**config.mk**
```make
export PLATFORM = ihp-sg13g2
export DESIGN_NAME = ni_apb_top
export DESIGN_NICKNAME = d
export VERILOG_FILES = /design/src/rtl/ni_apb_top.sv
export SDC_FILE = /design/constraint.sdc
export NUM_CORES = 1
export LEC_CHECK = 0
export ABC_CLOCK_PERIOD_IN_PS = 1440
export BUFFER_PORTS_ARGS = -buffer_cell sg13g2_buf_1
export CAP_MARGIN = 25
export CELL_PAD_IN_SITES_DETAIL_PLACEMENT = 1
export CELL_PAD_IN_SITES_GLOBAL_PLACEMENT = 2
export CORE_AREA = 25 25 225 228
export CTS_BUF_LIST = sg13g2_buf_4
export CTS_CLUSTER_DIAMETER = 50
export DETAILED_ROUTE_END_ITERATION = 12
export DIE_AREA = 0 0 250 253
export PLACE_DENSITY_LB_ADDON = 0.2
export SLEW_MARGIN = 20
export SYNTH_ARGS = -nofsm -noshare
export SYNTH_HDL_FRONTEND = slang
export SYNTH_SLANG_ARGS = --single-unit
```
**constraint.sdc**
```tcl
create_clock -name clk -period 1.44 [get_ports clk]
set_input_delay 0.144 -clock clk [delete_from_list [all_inputs] [get_ports clk]]
set_output_delay 0.144 -clock clk [all_outputs]
set_load 0.02 [all_outputs]
```
**src/rtl/ni_apb_top.sv**
```systemverilog
// NoC flit port to APB requester bridge: gathers a 6-flit request, runs one APB
// transfer, and streams a 4-flit response back to the NoC.

package ni_pkg;
    localparam int TOTAL_FLITS = 6;
    localparam int FLIT_W      = 16;
    localparam int RESP_FLITS  = 4;

    typedef logic [FLIT_W-1:0] flit_t;

    typedef struct packed {
        logic [3:0]  src;
        logic [3:0]  dest;
        logic        wr;
        logic [31:0] addr;
        logic [31:0] wdata;
        logic [15:0] tag;
    } ni_req_s;
endpackage

package apb_pkg;
    typedef struct packed {
        logic [31:0] paddr;
        logic [31:0] pwdata;
        logic        pwrite;
        logic        psel;
        logic        penable;
        logic [3:0]  pstrb;
        logic [2:0]  pprot;
    } apb_req_s;

    typedef struct packed {
        logic [31:0] prdata;
        logic        pready;
        logic        pslverr;
    } apb_resp_s;
endpackage

package fsm_pkg;
    typedef enum logic [2:0] {
        IDLE   = 3'd0,
        RECV   = 3'd1,
        SETUP  = 3'd2,
        ACCESS = 3'd3,
        RESP   = 3'd4
    } state_e;
endpackage

module ni_apb_top
    import ni_pkg::*;
    import apb_pkg::*;
    import fsm_pkg::*;
(
    input  logic      clk,
    input  logic      resetn,
    input  logic [15:0] i_flit,
    input  logic      enable,
    output logic [15:0] o_flit,
    output logic      ready,
    output logic      valid_out,
    input  apb_resp_s apb_resp_signals,
    output apb_req_s  apb_req_signals
);

    state_e      state_q, state_d;
    logic [2:0]  cnt_q, cnt_d;
    logic [1:0]  rcnt_q, rcnt_d;
    ni_req_s     req_q, req_d;
    logic [31:0] rdata_q, rdata_d;
    apb_req_s    apb_q, apb_d;
    flit_t       o_flit_q, o_flit_d;
    logic        ready_q, ready_d;
    logic        valid_q, valid_d;
    logic        accept;

    assign accept = enable && ready_q;

    always_ff @(posedge clk or negedge resetn) begin
        if (!resetn) begin
            state_q  <= IDLE;
            cnt_q    <= '0;
            rcnt_q   <= '0;
            req_q    <= '0;
            rdata_q  <= '0;
            apb_q    <= '0;
            o_flit_q <= '0;
            ready_q  <= 1'b1;
            valid_q  <= 1'b0;
        end else begin
            state_q  <= state_d;
            cnt_q    <= cnt_d;
            rcnt_q   <= rcnt_d;
            req_q    <= req_d;
            rdata_q  <= rdata_d;
            apb_q    <= apb_d;
            o_flit_q <= o_flit_d;
            ready_q  <= ready_d;
            valid_q  <= valid_d;
        end
    end

    // Next values for every output register are formed here so that all
    // outputs change on the same edge as the state they belong to.
    always_comb begin
        state_d  = state_q;
        cnt_d    = cnt_q;
        rcnt_d   = rcnt_q;
        req_d    = req_q;
        rdata_d  = rdata_q;
        apb_d    = apb_q;
        o_flit_d = o_flit_q;
        ready_d  = ready_q;
        valid_d  = valid_q;

        case (state_q)
            IDLE: begin
                if (accept) begin
                    req_d.src  = i_flit[15:12];
                    req_d.dest = i_flit[11:8];
                    req_d.wr   = i_flit[7];
                    cnt_d      = 3'd1;
                    state_d    = RECV;
                end
            end
            RECV: begin
                if (accept) begin
                    case (cnt_q)
                        3'd1:    req_d.addr[31:16]  = i_flit;
                        3'd2:    req_d.addr[15:0]   = i_flit;
                        3'd3:    req_d.wdata[31:16] = i_flit;
                        3'd4:    req_d.wdata[15:0]  = i_flit;
                        default: req_d.tag          = i_flit;
                    endcase
                    if (cnt_q == 3'(TOTAL_FLITS - 1)) begin
                        // Tail: launch SETUP directly from the captured fields.
                        cnt_d          = '0;
                        state_d        = SETUP;
                        ready_d        = 1'b0;
                        apb_d.psel     = 1'b1;
                        apb_d.penable  = 1'b0;
                        apb_d.paddr    = req_q.addr;
                        apb_d.pwrite   = req_q.wr;
                        apb_d.pwdata   = req_q.wr ? req_q.wdata : 32'h0;
                        apb_d.pstrb    = 4'hF;
                        apb_d.pprot    = 3'b000;
                    end else begin
                        cnt_d = cnt_q + 3'd1;
                    end
                end
            end
            SETUP: begin
                apb_d.penable = 1'b1;
                state_d       = ACCESS;
            end
            ACCESS: begin
                if (apb_resp_signals.pready) begin
                    apb_d.psel    = 1'b0;
                    apb_d.penable = 1'b0;
                    rdata_d       = req_q.wr ? 32'h0 : apb_resp_signals.prdata;
                    o_flit_d      = {req_q.dest, req_q.src, req_q.wr,
                                     apb_resp_signals.pslverr, 6'b0};
                    valid_d       = 1'b1;
                    rcnt_d        = '0;
                    state_d       = RESP;
                end
            end
            RESP: begin
                rcnt_d = rcnt_q + 2'd1;
                case (rcnt_q)
                    2'd0: o_flit_d = rdata_q[31:16];
                    2'd1: o_flit_d = rdata_q[15:0];
                    2'd2: o_flit_d = req_q.tag;
                    default: begin
                        o_flit_d = '0;
                        valid_d  = 1'b0;
                        ready_d  = 1'b1;
                        state_d  = IDLE;
                    end
                endcase
            end
            default: state_d = IDLE;
        endcase
    end

    assign o_flit          = o_flit_q;
    assign ready           = ready_q;
    assign valid_out       = valid_q;
    assign apb_req_signals = apb_q;

endmodule

```
# Word level (Yosys, flattened, before mapping)
# Cells that the tools add are included.
dict set report word_totals {
  register_bits 215
  elab_cells 92
  output_inout_bits 92
}
dict set report op_classes {
  n_addsub 2
  bitwise_logic 1
  n_eq_ne 16
  n_mux 27
  n_reduce_logical 25
}
# operator count
set op_table {}
lappend op_table {{$mux W32} 2}
lappend op_table {{$pmux W16 S3} 1}
lappend op_table {{$pmux W16 S2} 1}
lappend op_table {{$reduce_and A3 Y1} 8}
lappend op_table {{$mux W3} 7}
lappend op_table {{$mux W9} 2}
lappend op_table {{$mux W16} 1}
lappend op_table {{$pmux W3 S5} 1}
lappend op_table {{$eq A3 B2 Y1 const B} 4}
lappend op_table {{$reduce_and A4 Y1} 3}
lappend op_table {{$ne A2 B2 Y1 const B} 5}
lappend op_table {{$eq A3 B3 Y1 const B} 3}
lappend op_table {{$reduce_bool A2 Y1} 4}
lappend op_table {{$eq A3 B1 Y1 const B} 2}
lappend op_table {{$pmux W1 S2} 3}
lappend op_table {{$pmux W3 S2} 1}
lappend op_table {{$reduce_and A2 Y1} 3}
lappend op_table {{$mux W1} 5}
lappend op_table {{$reduce_and A5 Y1} 1}
lappend op_table {{$pmux W2 S2} 1}
lappend op_table {{$reduce_or A4 Y1} 1}
lappend op_table {{$add A3 B1 Y3 const B} 1}
lappend op_table {{$logic_not A3 Y1} 1}
lappend op_table {{$pmux W1 S3} 1}
lappend op_table {{9 further kinds} 9}

# Logic depth before layout (Yosys ltp)
# Gate-level depths: netlist (run 1).
dict set report depth {
  depth_word 4
  depth_mapped 8
  mapped_depth_nobuf 4
}

# Least setup slack after synthesis (run 1)
# Ideal clock, no wire load.
dict set report synth_timing {
  path_type {flip-flop to flip-flop}
  start {register state_q[2]}
  end {register req_q[39] (netlist name)}
  n_path_buf 3
  t_arrival_ps 1002
  setup_time_ps 122
  stages_incl_launch_ff 8
  path_slack_ps 316
  t_required_ps 1318
  cell_sequence {dfrbpq_1 buf_8 nand2b_2 nor4_2 and3_1 buf_8 buf_8 mux2_1}
}
dict set report synth_via {
  elab_chain_len 2
}
# element line_no
set synth_rtl {}
lappend synth_rtl {{from (decl)} 65} ;# state_e state_q, state_d;
lappend synth_rtl {{from (signal assigned)} 90} ;# state_q <= state_d;
lappend synth_rtl {{$eq A3 B1 Y1} 115} ;# case (state_q)
lappend synth_rtl {{$reduce_and A3 Y1 (no line)} -}
lappend synth_rtl {{to (signal assigned)} 93} ;# req_q <= req_d;
lappend synth_rtl {{to (decl)} 68} ;# ni_req_s req_q, req_d;
# Every way passes these cells.
# A chain may end at the register's enable or synchronous reset.

# Worst setup path in the final report (run 1)
dict set report layout_timing {
  start {register cnt_q[2]}
  end {register apb_q, in the netlist apb_req_signals[21]}
}
dict set report layout_via {
  elab_chain_len 2
}
# element line_no
set layout_rtl {}
lappend layout_rtl {{from (decl)} 66} ;# logic [2:0] cnt_q, cnt_d;
lappend layout_rtl {{from (signal assigned)} 91} ;# cnt_q <= cnt_d;
lappend layout_rtl {{$eq A3 B3 Y1} 134} ;# if (cnt_q == 3'(TOTAL_FLITS - 1)) begin
lappend layout_rtl {{$reduce_and A3 Y1 (no line)} -}
lappend layout_rtl {{to (signal assigned)} 95} ;# apb_q <= apb_d;
lappend layout_rtl {{to (decl)} 70} ;# apb_req_s apb_q, apb_d;
# Every way passes these cells.

==> results of run 1 <==
metal layers:
layer,vias to the layer above,part of all wire,global-route usage
Metal1,3228,-,-
Metal2,2865,0.55,0.169
Metal3,25,0.45,0.112
Metal4,0,0.0043,0.000742
Metal5,-,0,0
flip-flops by register name (all words and copies together) (netlist names):
signal,count
state_q,3
valid_out,1
cnt_q,3
apb_req_signals,68
rcnt_q,2
ready,1
o_flit,16
rdata_q,32
req_q,89
where the power goes:
part	switching, mW	internal [mW]
Sequential	0.560	9.97
Combinational	1.19	1.29
Clock	1.42	1.12
through the flow:
step / total power [mW] / area [um2]
2_1_floorplan: 12.2 / 16600
3_3_place_gp: 13.0 / 17900
3_5_place_dp: 13.1 / 17900
4_1_cts: 15.7 / 19200
5_1_grt: 16.2 / 19200
6_report: 15.6 / 19200
path summary, 6_finish.rpt:
path	start	endpoint	slack, ps	cells after the start
worst max-delay path	cnt_q[2]	apb_req_signals[21]	140	7
worst min-delay path	i_flit[1]	req_q[33]	60	2
worst max register to register	cnt_q[2]	apb_req_signals[21]	140	7
worst min register to register	apb_req_signals[20]	apb_req_signals[20]	290	2
max in group asynchronous	resetn	apb_req_signals[14]	840	5
min in group asynchronous	resetn	rdata_q[9]	90	2
placed cells by master (no fill, tap or decap), drive strengths merged:
cell type	netlist	routed
a21o	12	12
nor3	1	1
a21oi	3	3
and3	1	1
nand2	104	104
nand4	1	1
nor2b	3	3
nand2b	39	39
nand3b	3	3
dfrbpq	215	215
o21ai	75	75
inv	7	25
xnor2	1	1
or2	1	1
tielo	1	3
a22oi	19	19
nor2	14	14
nand3	7	7
or3	2	2
mux2	148	148
and2	2	2
nor4	3	3
dlygate4sd3	0	32
buf	60	304
or4	3	3
area by class of cell:
type | instances | area share
Sequential cell | 215 | 0.549
Multi-Input combinational cell | 442 | 0.276
Timing Repair Buffer | 295 | 0.134
Clock buffer | 41 | 0.0310
Clock inverter | 18 | 0.00718
Inverter | 7 | 0.00198
Tie cell | 3 | 0.00113
cell families after synthesis:
logic type,after synthesis,synth area share
flip-flops,215,0.635
AND/OR/NAND/NOR,184,0.0918
multiplexers,148,0.162
AO/OA/AOI/OAI,109,0.0643
buffers and inverters,67,0.0452
XOR/XNOR,1,0.000876
other,1,0.000438
what timing repair did:
item | 4_1_cts | 5_1_grt
setup endpoints to repair | 0 | 6
hold buffers | 32 | 0
setup buffers | 0 | 2
endpoints found under the hold margin | 32 | 0
gates resized for setup | 0 | 1
==> impl_metrics.env, run 1 <==
export IMPL_status="complete, no violations"
export IMPL_multiInputGateArea_um2=5290
export IMPL_synth_common_cells="dfrbpq_1, mux2_1, nand2_1"
export IMPL_final_nets=1058
export IMPL_tightest_slew_ps=317
export IMPL_slowest_delay_ps=250
export IMPL_initial_core_util=0.415
export IMPL_crit_arrival_ps=1550
export IMPL_place_gp_congestion=0.523
export IMPL_die_y_um=253
export IMPL_viasPerCell=5.99
export IMPL_drt_wl_total_mm=33.2
export IMPL_min_period_ps=1300
export IMPL_cts_htree_levels=3
export IMPL_synth_top_area_cell="dfrbpq_1"
export IMPL_peakVddDrop_v=0.00974
export IMPL_p_per_area_nw_per_um2=811
export IMPL_cts_tree="done"
export IMPL_overflow=0
export IMPL_dp_cells=928
export IMPL_crit_required_ps=1680
export IMPL_setup_ws_ps=136
export IMPL_grt_max_degree=9
export IMPL_synth_area_top_cells="dfrbpq_1, mux2_1, nand2_1"
export IMPL_drive_gt1_frac=0.0813
export IMPL_synthFlopType="dfrbpq_1"
export IMPL_hp_class="in -> reg"
export IMPL_dieArea_um2=63300
export IMPL_fin_util=0.481
export IMPL_clock_sinks=215
export IMPL_synth_seq_cells=215
export IMPL_diodes=0
export IMPL_num_io_pins=145
export IMPL_grt_pass1_vias=6977
export IMPL_post_route_drc_count=0
export IMPL_wl_metal2_mm=18.3
export IMPL_leakagePower_nw=1320
export IMPL_finClkSkew_ps=14.1
export IMPL_worst_setup_path_start_kind="flip-flop"
export IMPL_core_area_um2=39900
export IMPL_max_slew_margin=0.874
export IMPL_slew_violations=0
export IMPL_yosysWarnings=1
export IMPL_critPathCaptureType="flip-flop"
export IMPL_ys_types=30
export IMPL_slowest_stage="or4_1"
export IMPL_finalNonFillerCells=1021
export IMPL_ant_nets=0
export IMPL_setup_violations=0
export IMPL_root_buffer="buf_4"
export IMPL_grt_total_usage=0.0692
export IMPL_min_period_over_period=0.906
export IMPL_final_seq_area_um2=10500
export IMPL_tns_ps=0
export IMPL_seq_area_frac_synth=0.635
export IMPL_finalHoldViolCount=0
export IMPL_route_metal4_wl_um=144
export IMPL_rsz0062_at_grt="no"
export IMPL_drtIter0Drc=208
export IMPL_cp_top_family="simple AND/OR/NAND/NOR gates"
export IMPL_vias=6118
export IMPL_wl_per_cell_um=32.6
export IMPL_yosysMostFrequentCell="dfrbpq_1"
export IMPL_cap_violations=0
export IMPL_fillers=2532
export IMPL_clk_path_buf_depth=3
export IMPL_crit_path_cell_trace="nand3b_1 -> or4_1 -> buf_4 -> buf_4 -> buf_4 -> buf_1 -> o21ai_1"
export IMPL_worst_path_max_fanout=8
export IMPL_die_width_um=250
export IMPL_netlist_area_um2=16600
export IMPL_metal3_length_mm=14.8
export IMPL_portBuffers=141
export IMPL_synth_top_cell_area_share=0.635
export IMPL_fmax_mhz=767
export IMPL_hold_ws_ps=64.1
export IMPL_cts_buffers=41
export IMPL_hpwl_mm=26.0
export IMPL_critical_path_most_common_cell="buf_4"
export IMPL_dr_pass1_iters=4
export IMPL_dp_slack_ps=57.3
export IMPL_area_growth_pct=15.8
export IMPL_drv_fanout=0
export IMPL_clk_latency_ps=370
export IMPL_grt_pass1_wl_mm=51.0
export IMPL_taps=0
export IMPL_cts_reportedPaths_clkPinSlew_ps=50
export IMPL_std_cell_rows=53
export IMPL_syn_inst=725
export IMPL_path_class="reg -> reg"
export IMPL_syn_area_per_cell_um2=22.9
export IMPL_worst_path_buf_inv=4
export IMPL_antenna_found_initial=0
(Power assumes the default switching activity.)
==> inputs of run 2 (changes only) <==
==> constraint.sdc (replaced) <==
create_clock -name clk -period 1.44 [get_ports clk]
set_input_delay 0.288 -clock clk [delete_from_list [all_inputs] [get_ports clk]]
set_output_delay 0.288 -clock clk [all_outputs]
set_load 0.02 [all_outputs]
==> impl_metrics.env, run 2 (synthesis gave the netlist of run 1 again) <==
export IMPL_status="complete, no violations"
export IMPL_std_cell_rows=53
export IMPL_viasPerCell=6.05
export IMPL_leakagePower_nw=1350
export IMPL_cts_reportedPaths_clkPinSlew_ps=50
export IMPL_clk_path_buf_depth=3
export IMPL_wl_metal2_mm=18.1
export IMPL_cap_violations=0
export IMPL_largest_register_ffs=89
export IMPL_num_io_pins=145
export IMPL_dp_slack_ps=91.4
export IMPL_finalHoldViolCount=0
export IMPL_clk_latency_ps=380
export IMPL_grt_pass1_vias=6873
export IMPL_cts_buffers=43
export IMPL_fmax_mhz=773
export IMPL_portBuffers=141
export IMPL_grt_total_usage=0.0696
export IMPL_crit_arrival_ps=1540
export IMPL_grt_pass1_wl_mm=50.7
export IMPL_taps=0
export IMPL_die_width_um=250
export IMPL_finClkSkew_ps=12.9
export IMPL_metal3_length_mm=15.0
export IMPL_timing_rr_end="apb_req_signals[20]"
export IMPL_grt_use_metal3=0.113
export IMPL_layout_commonest_cell="dfrbpq_1"
export IMPL_min_period_over_period=0.898
export IMPL_path_class="reg -> reg"
export IMPL_antenna_found_initial=0
export IMPL_wl_per_cell_um=33.7
export IMPL_cts_resized=0
export IMPL_use_metal2=0.171
export IMPL_core_area_um2=39900
export IMPL_critPathCaptureType="flip-flop"
export IMPL_cts_hold_fix_buffers=0
export IMPL_drtIter0Drc=221
export IMPL_ant_nets=0
export IMPL_worst_setup_path_start_kind="flip-flop"
export IMPL_crit_path_cell_trace="nand2b_2 -> or4_1 -> buf_4 -> buf_2 -> buf_1 -> o21ai_1"
export IMPL_tightest_slew_ps=253
export IMPL_r2r_cells=6
export IMPL_slowest_stage="dfrbpq_1"
export IMPL_clock_sinks=215
export IMPL_setup_violations=0
export IMPL_cts_setup_buffers=0
export IMPL_rsz0062_at_grt="no"
export IMPL_die_y_um=253
export IMPL_cts_tree="done"
export IMPL_final_nets=1016
export IMPL_route_metal4_wl_um=145
export IMPL_dieArea_um2=63300
export IMPL_place_gp_congestion=0.521
export IMPL_r2r_slack_ps=150
export IMPL_min_period_ps=1290
export IMPL_final_cell_mix="dfrbpq_1, buf_1, mux2_1"
export IMPL_hp_class="in -> reg"
export IMPL_diodes=0
export IMPL_largest_register="req_q"
export IMPL_post_route_drc_count=0
export IMPL_dr_pass1_iters=4
export IMPL_setup_ws_ps=147
export IMPL_busiest_layer="Metal2"
export IMPL_worst_path_max_fanout=8
export IMPL_initial_core_util=0.415
export IMPL_overflow=0
export IMPL_max_slew_margin=0.899
export IMPL_hpwl_mm=26.0
export IMPL_regToRegStartpoint="state_q[0]"
export IMPL_grt_max_degree=9
export IMPL_p_per_area_nw_per_um2=839
export IMPL_drive_gt1_frac=0.103
export IMPL_slew_violations=0
export IMPL_area_growth_pct=13.5
export IMPL_slowest_delay_ps=290
export IMPL_holdPathEnd="rdata_q[26]"
export IMPL_fillers=2544
export IMPL_drt_wl_total_mm=33.3
export IMPL_tns_ps=0
export IMPL_grt_util_metal4=0
export IMPL_min_from="apb_resp_signals[28]"
export IMPL_vias=5965
export IMPL_crit_required_ps=1680
export IMPL_whs_path_depth=3
export IMPL_drv_fanout=0
export IMPL_cts_htree_levels=3
export IMPL_root_buffer="buf_4"
export IMPL_peakVddDrop_v=0.0123
run 2: cell count changes in the layout (fill, tap and decap cells not counted):
cell           previous run  this run
buf_2                    15        20
buf_1                   236       212
buf_8                     4         9
inv_4                     5         8
inv_1                    13        15
buf_4                    49        59
dlygate4sd3_1            32         0
inv_2                     7         3
run 2: worst max-delay path by stage:
| stage | from | end | cells past startpoint |
|---|---|---|---|
| after floorplan | state_q[2] | req_q[39] | 7 |
| after global placement | enable | apb_req_signals[54] | 6 |
| after detailed placement | enable | apb_req_signals[20] | 7 |
| after CTS | state_q[0] | apb_req_signals[22] | 6 |
| after global routing | state_q[1] | o_flit[4] | 7 |
| final | state_q[0] | apb_req_signals[20] | 6 |
run 2: final cells by class:
cell class / count / area, um2 / share of cell area
Clock buffer: 49 / 711 / 0.0378
Clock inverter: 19 / 152 / 0.00810
Inverter: 7 / 38.1 / 0.00202
Multi-Input combinational cell: 442 / 5290 / 0.281
Sequential cell: 215 / 10500 / 0.560
Tie cell: 3 / 21.8 / 0.00116
Timing Repair Buffer: 251 / 2080 / 0.110
run 2: metrics by stage:
step / util / area (um2) / hold WS (ps) / std cells / total power [mW]
finish: 0.472 / 18800 / 84.2 / 986 / 15.8
global route: 0.472 / 18800 / 40.9 / 986 / 16.5
CTS: 0.472 / 18800 / 65.9 / 986 / 15.9
detailed placement: 0.450 / 18000 / 277 / 918 / 13.2
global placement: 0.450 / 18000 / 271 / 918 / 13.1
floorplan: - / 16600 / 262 / 727 / 12.2
run 2: routing by layer:
layer   vias up  part of all wire
Metal1     3155                 -
Metal2     2776              0.54
Metal3       32              0.45
Metal4        2            0.0044
Metal5        -           0.00018
run 2: where the power goes:
group          total, mW  internal [mW]  switching (mW)
registers           10.6           9.98           0.588
clock network       2.81           1.33            1.48
logic               2.42           1.26            1.16
run 2: worst max-delay path: cells and delay by family, from the launching register on:
| kind | cells | cell delay (ps) |
|---|---|---|
| simple gates | 2 | 410 |
| buf+inv | 3 | 360 |
| flops | 1 | 290 |
| compound gates | 1 | 120 |
==> inputs of run 3 (changes only) <==
--- a/config.mk
+++ b/config.mk
@@ -10,12 +10,13 @@
 export CAP_MARGIN = 25
 export CELL_PAD_IN_SITES_DETAIL_PLACEMENT = 1
 export CELL_PAD_IN_SITES_GLOBAL_PLACEMENT = 2
-export CORE_AREA = 25 25 225 228
+export CORE_AREA = 25 25 230 233
 export CTS_BUF_LIST = sg13g2_buf_4
 export CTS_CLUSTER_DIAMETER = 50
 export DETAILED_ROUTE_END_ITERATION = 12
-export DIE_AREA = 0 0 250 253
+export DIE_AREA = 0 0 255 258
 export PLACE_DENSITY_LB_ADDON = 0.2
+export REMOVE_ABC_BUFFERS = 1
 export SLEW_MARGIN = 20
 export SYNTH_ARGS = -nofsm -noshare
 export SYNTH_HDL_FRONTEND = slang
==> impl_metrics.env, run 3 (synthesis gave the netlist of run 1 again) <==
export IMPL_status="complete, no violations"
export IMPL_peakVddDrop_v=0.0171
export IMPL_leakagePower_nw=1470
export IMPL_slowest_stage="or4_1"
export IMPL_min_period_ps=1320
export IMPL_layout_commonest_cell="buf_1"
export IMPL_clk_latency_ps=380
export IMPL_max_slew_margin=0.862
export IMPL_critPathCaptureType="flip-flop"
export IMPL_wl_per_cell_um=35.5
export IMPL_setup_violations=0
export IMPL_fmax_mhz=760
export IMPL_grt_pass1_wl_mm=52.9
export IMPL_final_cell_mix="buf_1, dfrbpq_1, mux2_1"
export IMPL_drt_wl_total_mm=34.9
export IMPL_slew_violations=0
export IMPL_cap_violations=0
export IMPL_std_cell_rows=54
export IMPL_finClkSkew_ps=12.8
export IMPL_switching_power_mw=3.25
export IMPL_crit_arrival_ps=1560
export IMPL_hp_class="in -> reg"
export IMPL_cts_tree="done"
export IMPL_timing_rr_end="apb_req_signals[46]"
export IMPL_power_internal_mw=12.4
export IMPL_place_gp_congestion=0.522
export IMPL_crit_path_cell_trace="nand3b_1 -> or4_1 -> buf_4 -> buf_1 -> mux2_1"
export IMPL_startpoint="cnt_q[2]"
export IMPL_worst_setup_path_start_kind="flip-flop"
export IMPL_dpl_cell_area_um2=17900
export IMPL_final_nets=1024
export IMPL_grt_max_degree=9
export IMPL_drive_gt1_frac=0.0964
export IMPL_min_period_over_period=0.913
export IMPL_num_io_pins=145
export IMPL_fin_util=0.448
export IMPL_rsz0062_at_grt="no"
export IMPL_cts_resized=0
export IMPL_swShare=0.208
export IMPL_dr_pass1_iters=5
export IMPL_die_y_um=258
export IMPL_p_per_area_nw_per_um2=835
export IMPL_tightest_slew_ps=347
export IMPL_cts_setup_buffers=0
export IMPL_r2r_cells=5
export IMPL_drtIter0Drc=179
export IMPL_grt_pass1_vias=6858
export IMPL_cts_buffers=41
export IMPL_die_width_um=255
export IMPL_pwr_share_seq=0.675
export IMPL_regToRegStartpoint="cnt_q[2]"
export IMPL_ant_nets=0
export IMPL_path_class="reg -> reg"
export IMPL_largest_register_ffs=89
export IMPL_portBuffers=141
export IMPL_p_clk_frac=0.165
export IMPL_viasPerCell=6.12
export IMPL_diodes=0
export IMPL_slowest_delay_ps=280
export IMPL_grt_total_usage=0.0705
export IMPL_antenna_found_initial=0
export IMPL_r2r_slack_ps=120
export IMPL_initial_core_util=0.397
export IMPL_overflow=0
export IMPL_worst_path_max_fanout=8
export IMPL_core_area_um2=41700
export IMPL_area_growth_pct=12.7
export IMPL_cp_endpoint="apb_req_signals[46]"
export IMPL_setup_ws_ps=125
export IMPL_largest_register="req_q"
export IMPL_taps=0
export IMPL_clk_path_buf_depth=3
export IMPL_drv_fanout=0
export IMPL_hpwl_mm=27.3
export IMPL_finalPower_mw=15.6
export IMPL_crit_required_ps=1690
export IMPL_cts_htree_levels=3
export IMPL_vias=6024
export IMPL_cts_hold_fix_buffers=0
export IMPL_root_buffer="buf_4"
export IMPL_combPwrFrac=0.160
export IMPL_finalInstanceArea_um2=18700
export IMPL_finalHoldViolCount=0
export IMPL_tns_ps=0
export IMPL_post_route_drc_count=0
export IMPL_clock_sinks=215
export IMPL_dieArea_um2=65800
export IMPL_dp_slack_ps=27.7
export IMPL_cts_reportedPaths_clkPinSlew_ps=50
==> run 3: routing by layer <==
metal / track usage / vias to the layer above / wire length [um]
Metal1: - / 3162 / -
Metal2: 0.175 / 2848 / 19000
Metal3: 0.114 / 14 / 15800
Metal4: 0 / 0 / 105
Metal5: 0 / - / 0
==> run 3: how the worst min path moves through the flow <==
stage                          from  slack (ps)             endpoint  depth (start not counted)
2_1_floorplan           rdata_q[16]         260          rdata_q[16]                          2
3_3_place_gp            rdata_q[25]         270          rdata_q[25]                          2
3_5_place_dp    apb_req_signals[15]         280  apb_req_signals[15]                          2
4_1_cts        apb_resp_signals[24]          60          rdata_q[22]                          3
5_1_grt        apb_resp_signals[29]          40          rdata_q[27]                          3
6_report       apb_resp_signals[24]          80          rdata_q[22]                          3
==> run 3: area by class of cell <==
class | count | area, um2
flip-flops and latches | 215 | 10500
inverters | 7 | 38.1
multi-input cells | 442 | 5290
clock inverters | 16 | 132
clock buffers | 41 | 595
repair buffers | 261 | 2080
fillers | 2672 | 23100
tie cells | 3 | 21.8
==> run 3: power by group through the flow <==
stage / registers [mW] / clock network, mW / logic (mW)
after global routing: 10.6 / 2.88 / 2.77
after detailed placement: 10.7 / 0 / 2.53
after floorplan: 10.7 / 0 / 1.41
final: 10.5 / 2.58 / 2.50
after global placement: 10.6 / 0 / 2.46
after CTS: 10.6 / 2.62 / 2.55
==> run 3: metrics by stage <==
stage                     hold WS, ps  instances
after floorplan                   262        667
after global placement            271        926
after detailed placement          276        927
after CTS                        60.7        984
after global routing             35.5        985
final                            84.1        985
==> run 3: critical path, delay by kind of cell, from the launching register on <==
family | cells | cell delay [ps]
and+or+nand+nor | 2 | 480
buffers and inverters | 2 | 310
DFF | 1 | 240
muxes | 1 | 170
